The PDK used here is ASAP7 with modified .lib files: the timing, capacitance and power values were changed, while the .lef, .gds and wire RC files are unchanged. All results below are for the modified .lib, and differ from what the original PDK gives.

### src/rtl/khani_pkg.sv
// Shared definitions for the khani sort/unsort blocks: default frame
// geometry, the index-width helper and the load/drain state encoding.
package khani_pkg;

    localparam int KHANI_N     = 6;
    localparam int KHANI_WIDTH = 8;

    // Index width is clog2(n), but never narrower than one bit.
    function automatic int khani_idxw(input int n);
        return (n <= 2) ? 1 : $clog2(n);
    endfunction

    localparam int KHANI_IDXW = khani_idxw(KHANI_N);

    typedef enum logic {
        ST_LOAD  = 1'b0,
        ST_DRAIN = 1'b1
    } khani_state_t;

endpackage

### src/rtl/khani_scatter_buf.sv
// N-entry scatter buffer with one occupied bit per slot. One write port,
// one combinational read port (unoccupied slots read as zero), an
// occupancy probe at the write address, and a synchronous clear of the
// occupied bits.
module khani_scatter_buf
    import khani_pkg::*;
#(
    parameter  int N     = KHANI_N,
    parameter  int WIDTH = KHANI_WIDTH,
    localparam int IDXW  = khani_idxw(N)
) (
    input  logic             clk,
    input  logic             rst,
    input  logic             i_clr,
    input  logic             i_we,
    input  logic [IDXW-1:0]  i_waddr,
    input  logic [WIDTH-1:0] i_wdata,
    input  logic [IDXW-1:0]  i_raddr,
    output logic [WIDTH-1:0] o_rdata,
    output logic             o_wocc
);

    logic [WIDTH-1:0] r_mem [N];
    logic [N-1:0]     r_occ;

    // Slot storage: write the addressed slot; addresses >= N match nothing.
    always_ff @(posedge clk or posedge rst) begin
        if (rst) begin
            for (int i = 0; i < N; i++) begin
                r_mem[i] <= '0;
            end
        end else begin
            for (int i = 0; i < N; i++) begin
                if (i_we && (i_waddr == IDXW'(i))) begin
                    r_mem[i] <= i_wdata;
                end
            end
        end
    end

    // Occupied bits: clear wins over a write so a new frame starts empty.
    always_ff @(posedge clk or posedge rst) begin
        if (rst) begin
            r_occ <= '0;
        end else if (i_clr) begin
            r_occ <= '0;
        end else begin
            for (int i = 0; i < N; i++) begin
                if (i_we && (i_waddr == IDXW'(i))) begin
                    r_occ[i] <= 1'b1;
                end
            end
        end
    end

    // Combinational read of the drain slot and occupancy of the write slot.
    always_comb begin
        o_rdata = '0;
        o_wocc  = 1'b0;
        for (int i = 0; i < N; i++) begin
            if ((i_raddr == IDXW'(i)) && r_occ[i]) begin
                o_rdata = r_mem[i];
            end
            if (i_waddr == IDXW'(i)) begin
                o_wocc = r_occ[i];
            end
        end
    end

endmodule

### src/rtl/khani_unsort.sv
// Restores original element order of a sorted frame: each element is
// scattered to the slot named by its pre-sort index, then slots 0..N-1
// are streamed out. A sticky err flags bad/duplicate indices and frames
// whose length disagrees with N; it clears when the frame drains.
module khani_unsort
    import khani_pkg::*;
#(
    parameter  int N     = KHANI_N,
    parameter  int WIDTH = KHANI_WIDTH,
    localparam int IDXW  = khani_idxw(N)
) (
    input  logic             clk,
    input  logic             rst,
    input  logic             in_valid,
    output logic             in_ready,
    input  logic [WIDTH-1:0] in_data,
    input  logic [IDXW-1:0]  in_idx,
    input  logic             in_last,
    output logic             out_valid,
    input  logic             out_ready,
    output logic [WIDTH-1:0] out_data,
    output logic             out_last,
    output logic             err
);

    localparam int CNTW = $clog2(N + 1);

    khani_state_t      r_state;
    logic [CNTW-1:0]   r_count;
    logic [IDXW-1:0]   r_rdPtr;
    logic              r_err;

    logic              w_accept;
    logic              w_idxBad;
    logic              w_we;
    logic              w_wocc;
    logic [CNTW-1:0]   w_countNext;
    logic              w_full;
    logic              w_outFire;
    logic              w_frameEnd;
    logic [WIDTH-1:0]  w_rdata;

    assign in_ready    = (r_state == ST_LOAD) && !rst;
    assign out_valid   = (r_state == ST_DRAIN);
    assign out_last    = (r_state == ST_DRAIN) && (r_rdPtr == IDXW'(N - 1));
    assign out_data    = (r_state == ST_DRAIN) ? w_rdata : '0;
    assign err         = r_err;

    assign w_accept    = in_valid && in_ready;
    assign w_idxBad    = int'(in_idx) >= N;
    assign w_we        = w_accept && !w_idxBad && !w_wocc;
    assign w_countNext = r_count + CNTW'(1);
    assign w_full      = (w_countNext == CNTW'(N));
    assign w_outFire   = out_valid && out_ready;
    assign w_frameEnd  = w_outFire && out_last;

    khani_scatter_buf #(
        .N     (N),
        .WIDTH (WIDTH)
    ) u_buf (
        .clk     (clk),
        .rst     (rst),
        .i_clr   (w_frameEnd),
        .i_we    (w_we),
        .i_waddr (in_idx),
        .i_wdata (in_data),
        .i_raddr (r_rdPtr),
        .o_rdata (w_rdata),
        .o_wocc  (w_wocc)
    );

    // Load/drain FSM with accept counter, read pointer and sticky error.
    always_ff @(posedge clk or posedge rst) begin
        if (rst) begin
            r_state <= ST_LOAD;
            r_count <= '0;
            r_rdPtr <= '0;
            r_err   <= 1'b0;
        end else begin
            case (r_state)
                ST_LOAD: begin
                    if (w_accept) begin
                        r_count <= w_countNext;
                        if (w_idxBad || w_wocc) begin
                            r_err <= 1'b1;
                        end
                        if (in_last != w_full) begin
                            r_err <= 1'b1;
                        end
                        if (in_last || w_full) begin
                            r_state <= ST_DRAIN;
                        end
                    end
                end
                ST_DRAIN: begin
                    if (w_frameEnd) begin
                        r_state <= ST_LOAD;
                        r_rdPtr <= '0;
                        r_count <= '0;
                        r_err   <= 1'b0;
                    end else if (w_outFire) begin
                        r_rdPtr <= r_rdPtr + IDXW'(1);
                    end
                end
                default: begin
                    r_state <= ST_LOAD;
                end
            endcase
        end
    end

endmodule

### config.mk
export PLATFORM = asap7
export DESIGN_NAME = khani_unsort
export DESIGN_NICKNAME = d
export VERILOG_FILES = /design/src/rtl/khani_pkg.sv /design/src/rtl/khani_scatter_buf.sv /design/src/rtl/khani_unsort.sv
export SDC_FILE = /design/constraint.sdc
export NUM_CORES = 1
export LEC_CHECK = 0
export BUFFER_PORTS_ARGS = -buffer_cell BUFx2_ASAP7_75t_R
export CORE_ASPECT_RATIO = 0.9
export CORE_MARGIN = 1.5
export CORE_UTILIZATION = 45
export CORNER = WC
export DETAILED_ROUTE_END_ITERATION = 7
export GPL_ROUTABILITY_DRIVEN = 0
export GPL_TIMING_DRIVEN = 0
export PLACE_DENSITY = 0.7
export SETUP_SLACK_MARGIN = 50.0
export SLEW_MARGIN = 20
export SYNTH_ARGS = -nofsm -noshare
export SYNTH_HDL_FRONTEND = slang
export SYNTH_SLANG_ARGS = --single-unit
export WC_NLDM_LIB_FILES = /design/modified/asap7sc7p5t_AO_RVT_SS_nldm_211120.lib /design/modified/asap7sc7p5t_INVBUF_RVT_SS_nldm_220122.lib /design/modified/asap7sc7p5t_OA_RVT_SS_nldm_211120.lib /design/modified/asap7sc7p5t_SIMPLE_RVT_SS_nldm_211120.lib /design/modified/asap7sc7p5t_SEQ_RVT_SS_nldm_220123.lib
### constraint.sdc
# times in ps, capacitances in fF
create_clock -name clk -period 2240 [get_ports clk]
set_input_delay 224 -clock clk [delete_from_list [all_inputs] [get_ports clk]]
set_output_delay 224 -clock clk [all_outputs]
set_load 1 [all_outputs]
### asap7_excerpts/config.mk
# Some lines of asap7/config.mk
# A value set with ?= is a default, which the design's own settings replace.
export DONT_USE_CELLS          = *x1p*_ASAP7* *xp*_ASAP7*
export DONT_USE_CELLS          += SDF* ICG*
export PLACE_DENSITY ?= 0.60
export MIN_ROUTING_LAYER       ?= M2
export MIN_CLK_ROUTING_LAYER   ?= M4
export MAX_ROUTING_LAYER       ?= M7
### asap7_excerpts/tech.lef
# Some lines of asap7/lef/asap7_tech_1x_201209.lef
LAYER M1
  TYPE ROUTING ;
  DIRECTION VERTICAL ;
  PITCH 0.036 ;
  WIDTH 0.018 ;
END M1
LAYER M2
  TYPE ROUTING ;
  DIRECTION HORIZONTAL ;
  WIDTH 0.018 ;
  PITCH 0.045 0.036 ;
END M2
LAYER M3
  TYPE ROUTING ;
  DIRECTION VERTICAL ;
  PITCH 0.036 ;
  WIDTH 0.018 ;
END M3
LAYER M4
  TYPE ROUTING ;
  DIRECTION HORIZONTAL ;
  PITCH 0.048 ;
  WIDTH 0.024 ;
END M4
LAYER M5
  TYPE ROUTING ;
  DIRECTION VERTICAL ;
  PITCH 0.048 ;
  WIDTH 0.024 ;
END M5
LAYER M6
  TYPE ROUTING ;
  DIRECTION HORIZONTAL ;
  PITCH 0.064 ;
  WIDTH 0.032 ;
END M6
LAYER M7
  TYPE ROUTING ;
  DIRECTION VERTICAL ;
  PITCH 0.064 ;
  WIDTH 0.032 ;
  TYPE ROUTING ;
  DIRECTION VERTICAL ;
END M7
# Some lines of asap7/lef/asap7sc7p5t_28_R_1x_220121a.lef
SITE asap7sc7p5t
  CLASS CORE ;
  SIZE 0.054 BY 0.270 ;
END asap7sc7p5t
### asap7_excerpts/setRC.tcl
# Some lines of asap7/setRC.tcl
# Resistance in kohm and capacitance in fF, per um of wire. Final timing uses extracted values instead.
set_layer_rc -layer M2 -resistance 4.62311E-02 -capacitance 1.84542E-01
set_layer_rc -layer M3 -resistance 3.63251E-02 -capacitance 1.53955E-01
set_layer_rc -layer M4 -resistance 2.03083E-02 -capacitance 1.89434E-01
set_layer_rc -layer M5 -resistance 1.93005E-02 -capacitance 1.71593E-01
set_layer_rc -layer M6 -resistance 1.18619E-02 -capacitance 1.76146E-01
set_layer_rc -layer M7 -resistance 1.25311E-02 -capacitance 1.47030E-01
set_wire_rc -signal -resistance 3.23151E-02 -capacitance 1.73323E-01
set_wire_rc -clock -resistance 5.13971E-02 -capacitance 1.44549E-01
### asap7_excerpts/modified/cells.lib
/* Modified .lib (not the original ASAP7 values) */
/* Excerpt of the modified library that the flow read. Cells: for some kinds of gate, the type with
   the most instances after synthesis of the first run. Some cells of the worst setup path after
   synthesis of the first run are included. Some of that path's arcs have their delay table, with
   only the index points near the path's slews and loads. The other tables are samples, cut to their
   first index points. Units and nominal conditions, the same in each file, are given once. Other
   cells, attributes and tables are omitted. */
/* /design/modified/asap7sc7p5t_AO_RVT_SS_nldm_211120.lib (modified) */
library (asap7sc7p5t_AO_RVT_SS_nldm_211120) {
  delay_model : table_lookup;
  capacitive_load_unit (1,ff);
  leakage_power_unit : "1pW";
  time_unit : "1ps";
  voltage_unit : "1V";
  input_threshold_pct_fall : 50;
  input_threshold_pct_rise : 50;
  nom_voltage : 0.63;
  output_threshold_pct_fall : 50;
  output_threshold_pct_rise : 50;
  slew_lower_threshold_pct_fall : 10;
  slew_lower_threshold_pct_rise : 10;
  slew_upper_threshold_pct_fall : 90;
  slew_upper_threshold_pct_rise : 90;
  lu_table_template (delay_template_7x7_x1) {
    variable_1 : input_net_transition;
    variable_2 : total_output_net_capacitance;
  }
  cell (AOI21x1_ASAP7_75t_R) {
    area : 0.11664;
    leakage_power () {
      value : 1465.1;
    }
    pin (Y) {
      direction : output;
      function : "(!A1 * !B) + (!A2 * !B)";
      timing () {
        related_pin : "A1";
        timing_sense : negative_unate;
        timing_type : combinational;
        cell_rise (delay_template_7x7_x1) {
          index_1 ("5, 10, 20");
          index_2 ("0.36, 0.72, 1.44");
          values ( \
            "10.84, 13.0524, 17.3122", \
            "11.9101, 14.1386, 18.46", \
            "13.9351, 16.2724, 20.6166" \
          );
        }
      }
    }
    pin (A1) {
      direction : input;
      capacitance : 0.782382;
    }
    pin (A2) {
      direction : input;
      capacitance : 0.672868;
    }
    pin (B) {
      direction : input;
      capacitance : 0.810426;
    }
  }
}
/* /design/modified/asap7sc7p5t_INVBUF_RVT_SS_nldm_220122.lib (modified) */
library (asap7sc7p5t_INVBUF_RVT_SS_nldm_211120) {
  lu_table_template (delay_template_7x7_x1) {
    variable_1 : input_net_transition;
    variable_2 : total_output_net_capacitance;
  }
  cell (BUFx2_ASAP7_75t_R) {
    area : 0.0729;
    leakage_power () {
      value : 1169.26;
    }
    pin (Y) {
      direction : output;
      function : "A";
      timing () {
        related_pin : "A";
        timing_sense : positive_unate;
        timing_type : combinational;
        cell_rise (delay_template_7x7_x1) {
          index_1 ("5, 10, 20");
          index_2 ("1.44, 2.88");
          values ( \
            "36.8547, 44.8542", \
            "39.7193, 47.7547", \
            "45.1445, 53.1073" \
          );
        }
      }
    }
    pin (A) {
      direction : input;
      capacitance : 0.45585;
    }
  }
  cell (INVx1_ASAP7_75t_R) {
    area : 0.04374;
    leakage_power () {
      value : 579.87;
    }
    pin (Y) {
      direction : output;
      function : "!A";
      timing () {
        related_pin : "A";
        timing_sense : negative_unate;
        timing_type : combinational;
        cell_rise (delay_template_7x7_x1) {
          index_1 ("5, 10");
          index_2 ("11.52, 23.04, 46.08");
          values ( \
            "125.796, 242.81, 476.709", \
            "128.612, 245.609, 479.541" \
          );
        }
      }
    }
    pin (A) {
      direction : input;
      capacitance : 0.572978;
    }
  }
}
/* /design/modified/asap7sc7p5t_OA_RVT_SS_nldm_211120.lib (modified) */
library (asap7sc7p5t_OA_RVT_SS_nldm_211120) {
  lu_table_template (delay_template_7x7_x1) {
    variable_1 : input_net_transition;
    variable_2 : total_output_net_capacitance;
  }
  power_lut_template (power_template_7x7_x1) {
    variable_1 : input_transition_time;
    variable_2 : total_output_net_capacitance;
  }
  cell (OA21x2_ASAP7_75t_R) {
    area : 0.10206;
    leakage_power () {
      value : 1622.19;
    }
    pin (Y) {
      direction : output;
      function : "(A1 * B) + (A2 * B)";
      timing () {
        related_pin : "A1";
        timing_sense : positive_unate;
        timing_type : combinational;
        cell_rise (delay_template_7x7_x1) {
          index_1 ("5, 10");
          index_2 ("1.44, 2.88, 5.76");
          values ( \
            "41.3703, 49.3193, 63.1934", \
            "43.4679, 51.4279, 65.3065" \
          );
        }
      }
      internal_power () {
        related_pin : "B";
        when : "(!A1 * A2)";
        rise_power (power_template_7x7_x1) {
          index_1 ("5, 10");
          index_2 ("1.44, 2.88");
          values ( \
            "0.251907, 0.262973", \
            "0.248382, 0.259058" \
          );
        }
      }
    }
    pin (A1) {
      direction : input;
      capacitance : 0.538655;
    }
    pin (A2) {
      direction : input;
      capacitance : 0.57007;
    }
    pin (B) {
      direction : input;
      capacitance : 0.558188;
    }
  }
}
/* /design/modified/asap7sc7p5t_SIMPLE_RVT_SS_nldm_211120.lib (modified) */
library (asap7sc7p5t_SIMPLE_RVT_SS_nldm_211120) {
  lu_table_template (delay_template_7x7_x1) {
    variable_1 : input_net_transition;
    variable_2 : total_output_net_capacitance;
  }
  power_lut_template (power_template_7x7_x1) {
    variable_1 : input_transition_time;
    variable_2 : total_output_net_capacitance;
  }
  cell (AND2x2_ASAP7_75t_R) {
    area : 0.08748;
    leakage_power () {
      value : 1626.09;
    }
    pin (Y) {
      direction : output;
      function : "(A * B)";
      timing () {
        related_pin : "B";
        timing_sense : positive_unate;
        timing_type : combinational;
        cell_rise (delay_template_7x7_x1) {
          index_1 ("80, 160, 320");
          index_2 ("1.44, 2.88, 5.76");
          values ( \
            "75.455, 84.5186, 100.407", \
            "95.2165, 104.646, 120.265", \
            "120.693, 131.177, 147.661" \
          );
        }
      }
    }
    pin (A) {
      direction : input;
      capacitance : 0.349047;
    }
    pin (B) {
      direction : input;
      capacitance : 0.382503;
    }
  }
  cell (NAND2x1_ASAP7_75t_R) {
    area : 0.08748;
    leakage_power () {
      value : 407.96;
    }
    pin (Y) {
      direction : output;
      function : "(!A) + (!B)";
      timing () {
        related_pin : "A";
        timing_sense : negative_unate;
        timing_type : combinational;
        cell_rise (delay_template_7x7_x1) {
          index_1 ("5, 10");
          index_2 ("0.72, 1.44");
          values ( \
            "15.5491, 20.4795", \
            "17.257, 22.2298" \
          );
        }
      }
      internal_power () {
        related_pin : "B";
        rise_power (power_template_7x7_x1) {
          index_1 ("5, 10");
          index_2 ("0.72, 1.44");
          values ( \
            "0.278701, 0.287419", \
            "0.267255, 0.27817" \
          );
        }
      }
    }
    pin (A) {
      direction : input;
      capacitance : 0.758417;
    }
    pin (B) {
      direction : input;
      capacitance : 0.758044;
    }
  }
  cell (NOR2x1_ASAP7_75t_R) {
    area : 0.08748;
    leakage_power () {
      value : 608.639;
    }
    pin (Y) {
      direction : output;
      function : "(!A * !B)";
      timing () {
        related_pin : "A";
        timing_sense : negative_unate;
        timing_type : combinational;
        cell_rise (delay_template_7x7_x1) {
          index_1 ("5, 10");
          index_2 ("0.72, 1.44, 2.88");
          values ( \
            "12.9686, 17.2932, 25.848", \
            "14.4864, 18.8431, 27.433" \
          );
        }
      }
    }
    pin (A) {
      direction : input;
      capacitance : 0.968411;
    }
    pin (B) {
      direction : input;
      capacitance : 0.984324;
    }
  }
  cell (OR3x1_ASAP7_75t_R) {
    area : 0.08748;
    leakage_power () {
      value : 925.34;
    }
    pin (Y) {
      direction : output;
      function : "(A) + (B) + (C)";
      timing () {
        related_pin : "A";
        timing_sense : positive_unate;
        timing_type : combinational;
        cell_rise (delay_template_7x7_x1) {
          index_1 ("5, 10");
          index_2 ("0.72, 1.44, 2.88");
          values ( \
            "27.5286, 34.5026, 47.8662", \
            "30.0243, 37.0326, 50.4591" \
          );
        }
      }
    }
    pin (A) {
      direction : input;
      capacitance : 0.477786;
    }
    pin (B) {
      direction : input;
      capacitance : 0.444486;
    }
    pin (C) {
      direction : input;
      capacitance : 0.444939;
    }
  }
  cell (TIEHIx1_ASAP7_75t_R) {
    area : 0.04374;
    leakage_power () {
      value : 0.440123;
    }
    pin (H) {
      direction : output;
      function : "1";
    }
  }
  cell (XNOR2x2_ASAP7_75t_R) {
    area : 0.16038;
    leakage_power () {
      value : 1705.58;
    }
    pin (Y) {
      direction : output;
      function : "(A * B) + (!A * !B)";
      timing () {
        related_pin : "A";
        timing_sense : positive_unate;
        timing_type : combinational;
        when : "B";
        cell_rise (delay_template_7x7_x1) {
          index_1 ("5, 10, 20");
          index_2 ("1.44, 2.88, 5.76");
          values ( \
            "30.6146, 36.2645, 46.0266", \
            "31.8851, 37.5371, 47.3001", \
            "34.3892, 40.0308, 49.7969" \
          );
        }
      }
    }
    pin (A) {
      direction : input;
      capacitance : 0.721753;
    }
    pin (B) {
      direction : input;
      capacitance : 0.687033;
    }
  }
}
/* /design/modified/asap7sc7p5t_SEQ_RVT_SS_nldm_220123.lib (modified) */
library (asap7sc7p5t_SEQ_RVT_SS_nldm_220123) {
  lu_table_template (delay_template_7x7) {
    variable_1 : input_net_transition;
    variable_2 : total_output_net_capacitance;
  }
  power_lut_template (passive_power_template_7x1) {
    variable_1 : input_transition_time;
  }
  cell (DFFASRHQNx1_ASAP7_75t_R) {
    area : 0.37908;
    leakage_power () {
      value : 1882.06;
    }
    pin (QN) {
      direction : output;
      function : "IQN";
      timing () {
        related_pin : "CLK";
        timing_sense : non_unate;
        timing_type : rising_edge;
        cell_rise (delay_template_7x7) {
          index_1 ("5, 10");
          index_2 ("0.72, 1.44");
          values ( \
            "68.6241, 76.0231", \
            "70.3003, 77.7127" \
          );
        }
      }
    }
    pin (CLK) {
      direction : input;
      capacitance : 0.451341;
      internal_power () {
        when : "(!D * !RESETN * !SETN * !QN)";
        rise_power (passive_power_template_7x1) {
          index_1 ("5, 10, 20");
          values ( \
            "0.375714, 0.372932, 0.368525" \
          );
        }
      }
    }
    pin (D) {
      direction : input;
      capacitance : 0.548923;
    }
    pin (RESETN) {
      direction : input;
      capacitance : 0.732186;
    }
    pin (SETN) {
      direction : input;
      capacitance : 1.06747;
    }
    ff (IQN,IQNN) {
      clear : "!SETN";
      clocked_on : "CLK";
      next_state : "!D";
      preset : "!RESETN";
    }
  }
}
The following results are with the modified .lib, not the original.
The excerpt's cells in the synthesized netlist of the first run
- instances and area (library cell ; count ; area of all instances (um^2)):
    DFFASRHQNx1 ; 62 ; 23.503
    NAND2x1 ; 53 ; 4.636
    OA21x2 ; 50 ; 5.103
    INVx1 ; 17 ; 0.744
    BUFx2 ; 15 ; 1.094
    AOI21x1 ; 14 ; 1.633
    OR3x1 ; 8 ; 0.700
    AND2x2 ; 4 ; 0.350
    NOR2x1 ; 3 ; 0.262
    XNOR2x2 ; 1 ; 0.160
    TIEHIx1 ; 1 ; 0.044
    types not in the excerpt (14) ; 52 ; 6.736
    all cells ; 280 ; 44.965

Worst setup path after synthesis of the first run, arc by arc
Ideal clock, no wire load.
- path type: input -> output
- input arrival: 224.0 ps
- arc by arc (library cell ; arc ; edge in and out ; slew at the input (ps) ; load capacitance (fF) ; cell delay (ps) ; output arrival (ps)):
    INVx1 ; A -> Y ; fall -> rise ; 0.0 ; 45.78 ; 470.8 ; 694.8
    AND2x2 ; B -> Y ; rise -> rise ; 1032.0 ; 1.00 ; 229.4 ; 924.2
- data arrival time: 924.2 ps
- required time: 2016.0 ps
- setup slack: 1091.8 ps

The following results are with the modified .lib, not the original.
==> impl_metrics.env, run 1 <==
export IMPL_status="completed"
export IMPL_synth_most_common_cell="DFFASRHQNx1"
export IMPL_yosysWarnings=1
export IMPL_post_cts_setup_buffer_count=0
export IMPL_power_density_nw_per_um2=2620
export IMPL_die_area_um2=169
export IMPL_area_growth_pct=19.7
export IMPL_antenna_cells=0
export IMPL_r2r_setup_slack_ps=1592
export IMPL_cpPeakStageDelay_ps=109
export IMPL_drt_iter0_drc=72
export IMPL_hold_buffers=0
export IMPL_cts_resized=0
export IMPL_htree_levels=3
export IMPL_grt_max_degree=14
export IMPL_wl_m2_um=342
export IMPL_via_per_inst=6.78
export IMPL_synth_cell_type_count=25
export IMPL_pre_cts_ws_ps=1478
export IMPL_grt_pass1_vias=2835
export IMPL_worstSetupEndpointType="output port"
export IMPL_routed_wl_um=929
export IMPL_period_share_pct=40.5
export IMPL_setup_viol=0
export IMPL_vias=3090
export IMPL_cpMaxStageDelayCell="DFFASRHQNx1"
export IMPL_clockPowerShare_pct=14.6
export IMPL_async_flop_share_pct=100
export IMPL_seqPwrFrac_pct=50.8
export IMPL_dr_pass1_iters=3
export IMPL_critPathArrivalTime_ps=684
export IMPL_dr_wl_m4_um=96
export IMPL_max_slew_margin_rel_pct=55.3
export IMPL_final_setup_skew_ps=15.3
export IMPL_synth_area_leader_cell="DFFASRHQNx1"
export IMPL_pwr_share_comb_pct=34.5
export IMPL_io_buffers=26
export IMPL_worstMarginPinSlew_ps=143
export IMPL_synthCells=280
export IMPL_ctsRootBufferMaster="BUFx2"
export IMPL_drv_slew=0
export IMPL_rsz0062_at_grt="no"
export IMPL_grt_overflow=0
export IMPL_worst_setup_path_start_kind="register"
export IMPL_die_w_um=13.5
export IMPL_fp_row_count=34
export IMPL_cts_max_path_buffers=2
export IMPL_switching_share_pct=21.3
export IMPL_hpwl_um=653
export IMPL_ios=28
export IMPL_fp_coreArea_um2=96.2
export IMPL_drcViolationCount=0
export IMPL_final_nets=399
export IMPL_clk_pin_slew_ps=70
export IMPL_synth_top_cells_by_count="DFFASRHQNx1 (62), NAND2x1 (53), OA21x2 (50)"
export IMPL_worstPathRequired_ps=2016
export IMPL_switchingPower_uw=30.1
export IMPL_max_freq_ghz=1.10
export IMPL_critPathKind="register to output port"
export IMPL_synthTopCellsByArea="DFFASRHQNx1 (52%), OA21x2 (11%), NAND2x1 (10%), OA222x2 (6.2%), AOI21x1 (3.6%)"
export IMPL_drive_gt1_share_pct=38.4
export IMPL_tritoncts="built"
export IMPL_setup_slack_ps=1332
export IMPL_initial_core_util_pct=46.8
export IMPL_synth_avg_cell_area_um2=0.161
export IMPL_synth_seq_area_share_pct=52.3
export IMPL_die_h_um=12.5
export IMPL_final_util_pct=56.0
export IMPL_min_period_ps=908
export IMPL_cap_violations=0
export IMPL_setup_tns_final_ps=0
export IMPL_synth_area_um2=45.0
export IMPL_cts_sinks=62
export IMPL_wl_per_cell_um=2.04
export IMPL_path_cells="INVx1 > OR3x1 > OR2x2 > BUFx2 > OA222x2 > AOI21x1 > BUFx2"
export IMPL_hold_path_class="register to register"
export IMPL_crit_top_cell="BUFx2"
export IMPL_p_total_uw=141
export IMPL_m3_length_um=454
export IMPL_ant_nets=0
export IMPL_finalHoldViolations=0
export IMPL_gr_usage_all_layers_pct=6.95
export IMPL_synthFlopType="DFFASRHQNx1"
export IMPL_p_leak_nw=335
export IMPL_clk_latency_ps=149
export IMPL_grt_pass1_wl_um=1450
export IMPL_power_internal_uw=111
export IMPL_synth_seq_cells=62
export IMPL_cp_max_fo=8
export IMPL_ir_worst_vdd_mv=0.896
export IMPL_post_synth_top_area_fraction_pct=52.3
export IMPL_cts_inserted_buffers=9
layout by cell type (no fill, tap or decap):
cell type and n:
DFFASRHQNx1 62, TIEHIx1 62, NAND2x1 53, BUFx2 52, OA21x2 50, INVx1 16
OA222x2 16, AOI21x1 14, BUFx6f 10, OR3x1 8, BUFx3 6, OR4x1 5
OR5x1 4, AND2x2 4, AO21x1 4, AND3x1 3, NOR2x1 3, INVx3 2
AND5x1 2, OA211x2 2, INVx2 2, BUFx12f 2, AOI221x1 1, XNOR2x2 1
OAI21x1 1, OR2x2 1, OAI22x1 1, BUFx4f 1
path summary, 6_finish.rpt:
| check | cells after the start | endpoint | start |
|---|---|---|---|
| max | 7 | out_data[3] | r_rdPtr[1] |
| min | 1 | u_buf.r_occ[5] | u_buf.r_occ[5] |
| max reg2reg | 8 | u_buf.r_mem[23] | out_valid |
| min reg2reg | 1 | u_buf.r_occ[5] | u_buf.r_occ[5] |
| max in group asynchronous | 5 | u_buf.r_mem[21] | rst |
| min in group asynchronous | 2 | u_buf.r_mem[7] | rst |
worst max-delay path, delay by kind of cell, from the launching register on:
family	cells	cell delay, ps
AO/OA/AOI/OAI	2	107
buffers and inverters	3	178
flip-flops	1	109
AND/OR/NAND/NOR	2	144
layer usage:
layer,vias up,track usage [%],part of all wire [%]
M4,35,1.99,10
M2,1720,16.1,37
M3,212,13.6,49
M7,-,0,0
M6,0,0,0
M1,1123,-,-
M5,0,2.40,3.8
metrics by stage:
stage / cells / area (um^2) / hold slack [ps]
floorplan: 341 / 47.6 / 74.8
global placement: 435 / 51.5 / 80.1
detailed placement: 440 / 52.3 / 81.4
CTS: 456 / 53.8 / 79.4
global route: 456 / 53.8 / 82.1
finish: 456 / 53.8 / 78.4
state kept, by name, indices dropped and copies added (netlist names):
register,count
out_valid,1
u_buf.r_occ,6
r_rdPtr,3
err,1
r_count,3
u_buf.r_mem,48
cells by family after synthesis:
kind of cell | Yosys count | synth area share, %
xor+xnor | 1 | 0.357
compound gates | 89 | 23.5
other cells | 1 | 0.0973
simple gates | 83 | 16.7
buf+inv | 44 | 7.04
flops | 62 | 52.3
power by group through the flow:
stage | sequential (mW) | clock [mW] | combinational (mW)
after CTS | 0.0717 | 0.0207 | 0.0490
after floorplan | 0.0726 | 0 | 0.0407
after detailed placement | 0.0732 | 0 | 0.0488
after global placement | 0.0737 | 0 | 0.0481
final | 0.0717 | 0.0206 | 0.0487
after global routing | 0.0724 | 0.0217 | 0.0508
final cells by class:
cell class / count / area, um^2
Buffer: 26 / 2.35
Fill cell: 529 / 42.3
Tie cell: 62 / 2.71
Clock buffer: 14 / 1.44
Clock inverter: 2 / 0.117
Inverter: 18 / 0.846
Timing Repair Buffer: 31 / 2.62
Sequential cell: 62 / 23.5
Multi-Input combinational cell: 173 / 18.3
Tap cell: 68 / 1.98
(Power assumes the default switching activity.)
==> run 2, diff against run 1 <==
Clock period 2240 ps to 930 ps, I/O delays scaled along.
The following results are with the modified .lib, not the original.
==> impl_metrics.env, run 2 (same netlist as run 1, synthesis figures left out) <==
export IMPL_cpPeakStageDelay_ps=109
export IMPL_rsz0062_at_grt="no"
export IMPL_die_area_um2=169
export IMPL_worstMarginPinSlew_ps=147
export IMPL_power_density_nw_per_um2=6340
export IMPL_drt_iter0_drc=87
export IMPL_io_buffers=26
export IMPL_dpl_instance_area_um2=52.2
export IMPL_initial_core_util_pct=46.8
export IMPL_grt_overflow=0
export IMPL_drcViolationCount=0
export IMPL_p_total_uw=342
export IMPL_die_h_um=12.5
export IMPL_gr_usage_all_layers_pct=6.96
export IMPL_setup_tns_final_ps=0
export IMPL_top_register="u_buf.r_mem"
export IMPL_fp_coreArea_um2=96.2
export IMPL_grt_max_degree=29
export IMPL_ctsRootBufferMaster="BUFx2"
export IMPL_p_leak_nw=338
export IMPL_clk_pin_slew_ps=77
export IMPL_via_per_inst=6.93
export IMPL_min_period_ps=774
export IMPL_period_share_pct=83.2
export IMPL_fp_row_count=34
export IMPL_worst_setup_path_start_kind="register"
export IMPL_cts_inserted_buffers=9
export IMPL_cts_max_path_buffers=2
export IMPL_status="completed"
export IMPL_path_buf_inv=3
export IMPL_post_cts_setup_buffer_count=0
export IMPL_largest_reg_flops=48
export IMPL_cpMaxStageDelayCell="DFFASRHQNx1"
export IMPL_reg2reg_from="out_valid"
export IMPL_cap_violations=0
export IMPL_ir_worst_vdd_mv=1.92
export IMPL_setup_viol=0
export IMPL_htree_levels=3
export IMPL_cp_max_fo=8
export IMPL_min_from="in_data[0]"
export IMPL_cts_sinks=62
export IMPL_grt_pass1_vias=2834
export IMPL_clk_latency_ps=143
export IMPL_min_to="u_buf.r_mem[16]"
export IMPL_worstSetupEndpointType="output port"
export IMPL_routed_wl_um=936
export IMPL_wl_per_cell_um=2.06
export IMPL_ios=28
export IMPL_area_growth_pct=20.0
export IMPL_critPathKind="register to output port"
export IMPL_drv_slew=0
export IMPL_critPathArrivalTime_ps=681
export IMPL_reg2reg_to="u_buf.r_mem[39]"
export IMPL_tritoncts="built"
export IMPL_r2r_setup_slack_ps=285
export IMPL_crit_top_cell="BUFx2"
export IMPL_final_nets=398
export IMPL_vias=3151
export IMPL_grt_pass1_wl_um=1460
export IMPL_drive_gt1_share_pct=38.2
export IMPL_path_delay_family="buffers and inverters"
export IMPL_worstPathRequired_ps=837
export IMPL_dr_pass1_iters=2
export IMPL_final_cell_mix="DFFASRHQNx1 (62), TIEHIx1 (62), BUFx2 (53), NAND2x1 (53), OA21x2 (50)"
export IMPL_max_slew_margin_rel_pct=54.2
export IMPL_ant_nets=0
export IMPL_top_regs="u_buf.r_mem (48), u_buf.r_occ (6)"
export IMPL_hpwl_um=632
export IMPL_path_cells="INVx1 > OR3x1 > OR2x2 > BUFx2 > OA222x2 > AOI21x1 > BUFx2"
export IMPL_rr_worst_depth=8
export IMPL_fin_area_um2=54.0
export IMPL_hold_path_class="input port to register"
export IMPL_max_freq_ghz=1.29
export IMPL_die_w_um=13.5
export IMPL_cts_resized=0
export IMPL_final_setup_skew_ps=11.9
export IMPL_holdPathStages=2
export IMPL_finalHoldViolations=0
export IMPL_antenna_cells=0
## run 2: cell types whose count changed in the layout (fill, tap and decap cells not counted)
cell,before,now
INVx2,2,1
BUFx6f,10,5
INVx3,2,1
BUFx2,52,53
INVx6,0,1
BUFx12f,2,3
BUFx4f,1,3
BUFx16f,0,1
## run 2: metrics by stage
| step | util (%) | hold WS (ps) | instances | worst slack (ps) |
|---|---|---|---|---|
| final | 56.1 | 17.0 | 455 | 156 |
| after global routing | 56.1 | 3.44 | 455 | 115 |
| after CTS | 56.1 | 14.2 | 455 | 150 |
| after detailed placement | 54.2 | 80.7 | 437 | 280 |
| after global placement | 53.6 | 80.0 | 435 | 167 |
| after floorplan | - | 74.8 | 341 | 349 |
## run 2: layout make-up
| class | count | area (um^2) |
|---|---|---|
| timing repair buffer | 30 | 2.62 |
| buffer | 26 | 2.35 |
| tie | 62 | 2.71 |
| sequential | 62 | 23.5 |
| inverter | 18 | 0.889 |
| fill | 518 | 42.2 |
| tap | 68 | 1.98 |
| clock buffer | 15 | 1.60 |
| clock inverter | 1 | 0.0583 |
| multi-input combinational | 173 | 18.3 |
## run 2: worst reg2reg max path: stages (launching register included)
cell	delay, ps
DFFASRHQNx1	112
INVx3	36
OR3x1	84
BUFx6f	65
OR4x1	87
BUFx3	73
BUFx3	88
NAND2x1	29
OA21x2	47
## run 2: power breakdown
group / internal (mW) / leakage (nW) / switching, mW
clock network: 0.0302 / 16.9 / 0.0223
registers: 0.158 / 82.9 / 0.0147
logic: 0.0814 / 238 / 0.0354
total: 0.269 / 338 / 0.0724
## run 2: worst max path at each step
stage | start | end | slack, ps | cells past startpoint
floorplan | out_valid | u_buf.r_mem[45] | 349 | 8
global placement | rst | in_ready | 167 | 4
detailed placement | rst | u_buf.r_mem[39] | 280 | 8
CTS | r_rdPtr[1] | out_data[3] | 150 | 7
global route | r_rdPtr[1] | out_data[3] | 115 | 7
finish | r_rdPtr[1] | out_data[3] | 156 | 7
## run 2: per-layer routing
layer | GRT usage [%] | vias to the layer above | routed length (um)
M1 | - | 1121 | -
M6 | 0 | 0 | 0
M2 | 16.5 | 1787 | 355
M4 | 1.68 | 38 | 88
M7 | 0 | - | 0
M3 | 13.3 | 205 | 450
M5 | 2.64 | 0 | 41
## run 2: what timing repair did
item	4_1_cts	5_1_grt
hold endpoints to repair	14	0
hold buffers	2	0
endpoints found under the setup margin	0	0
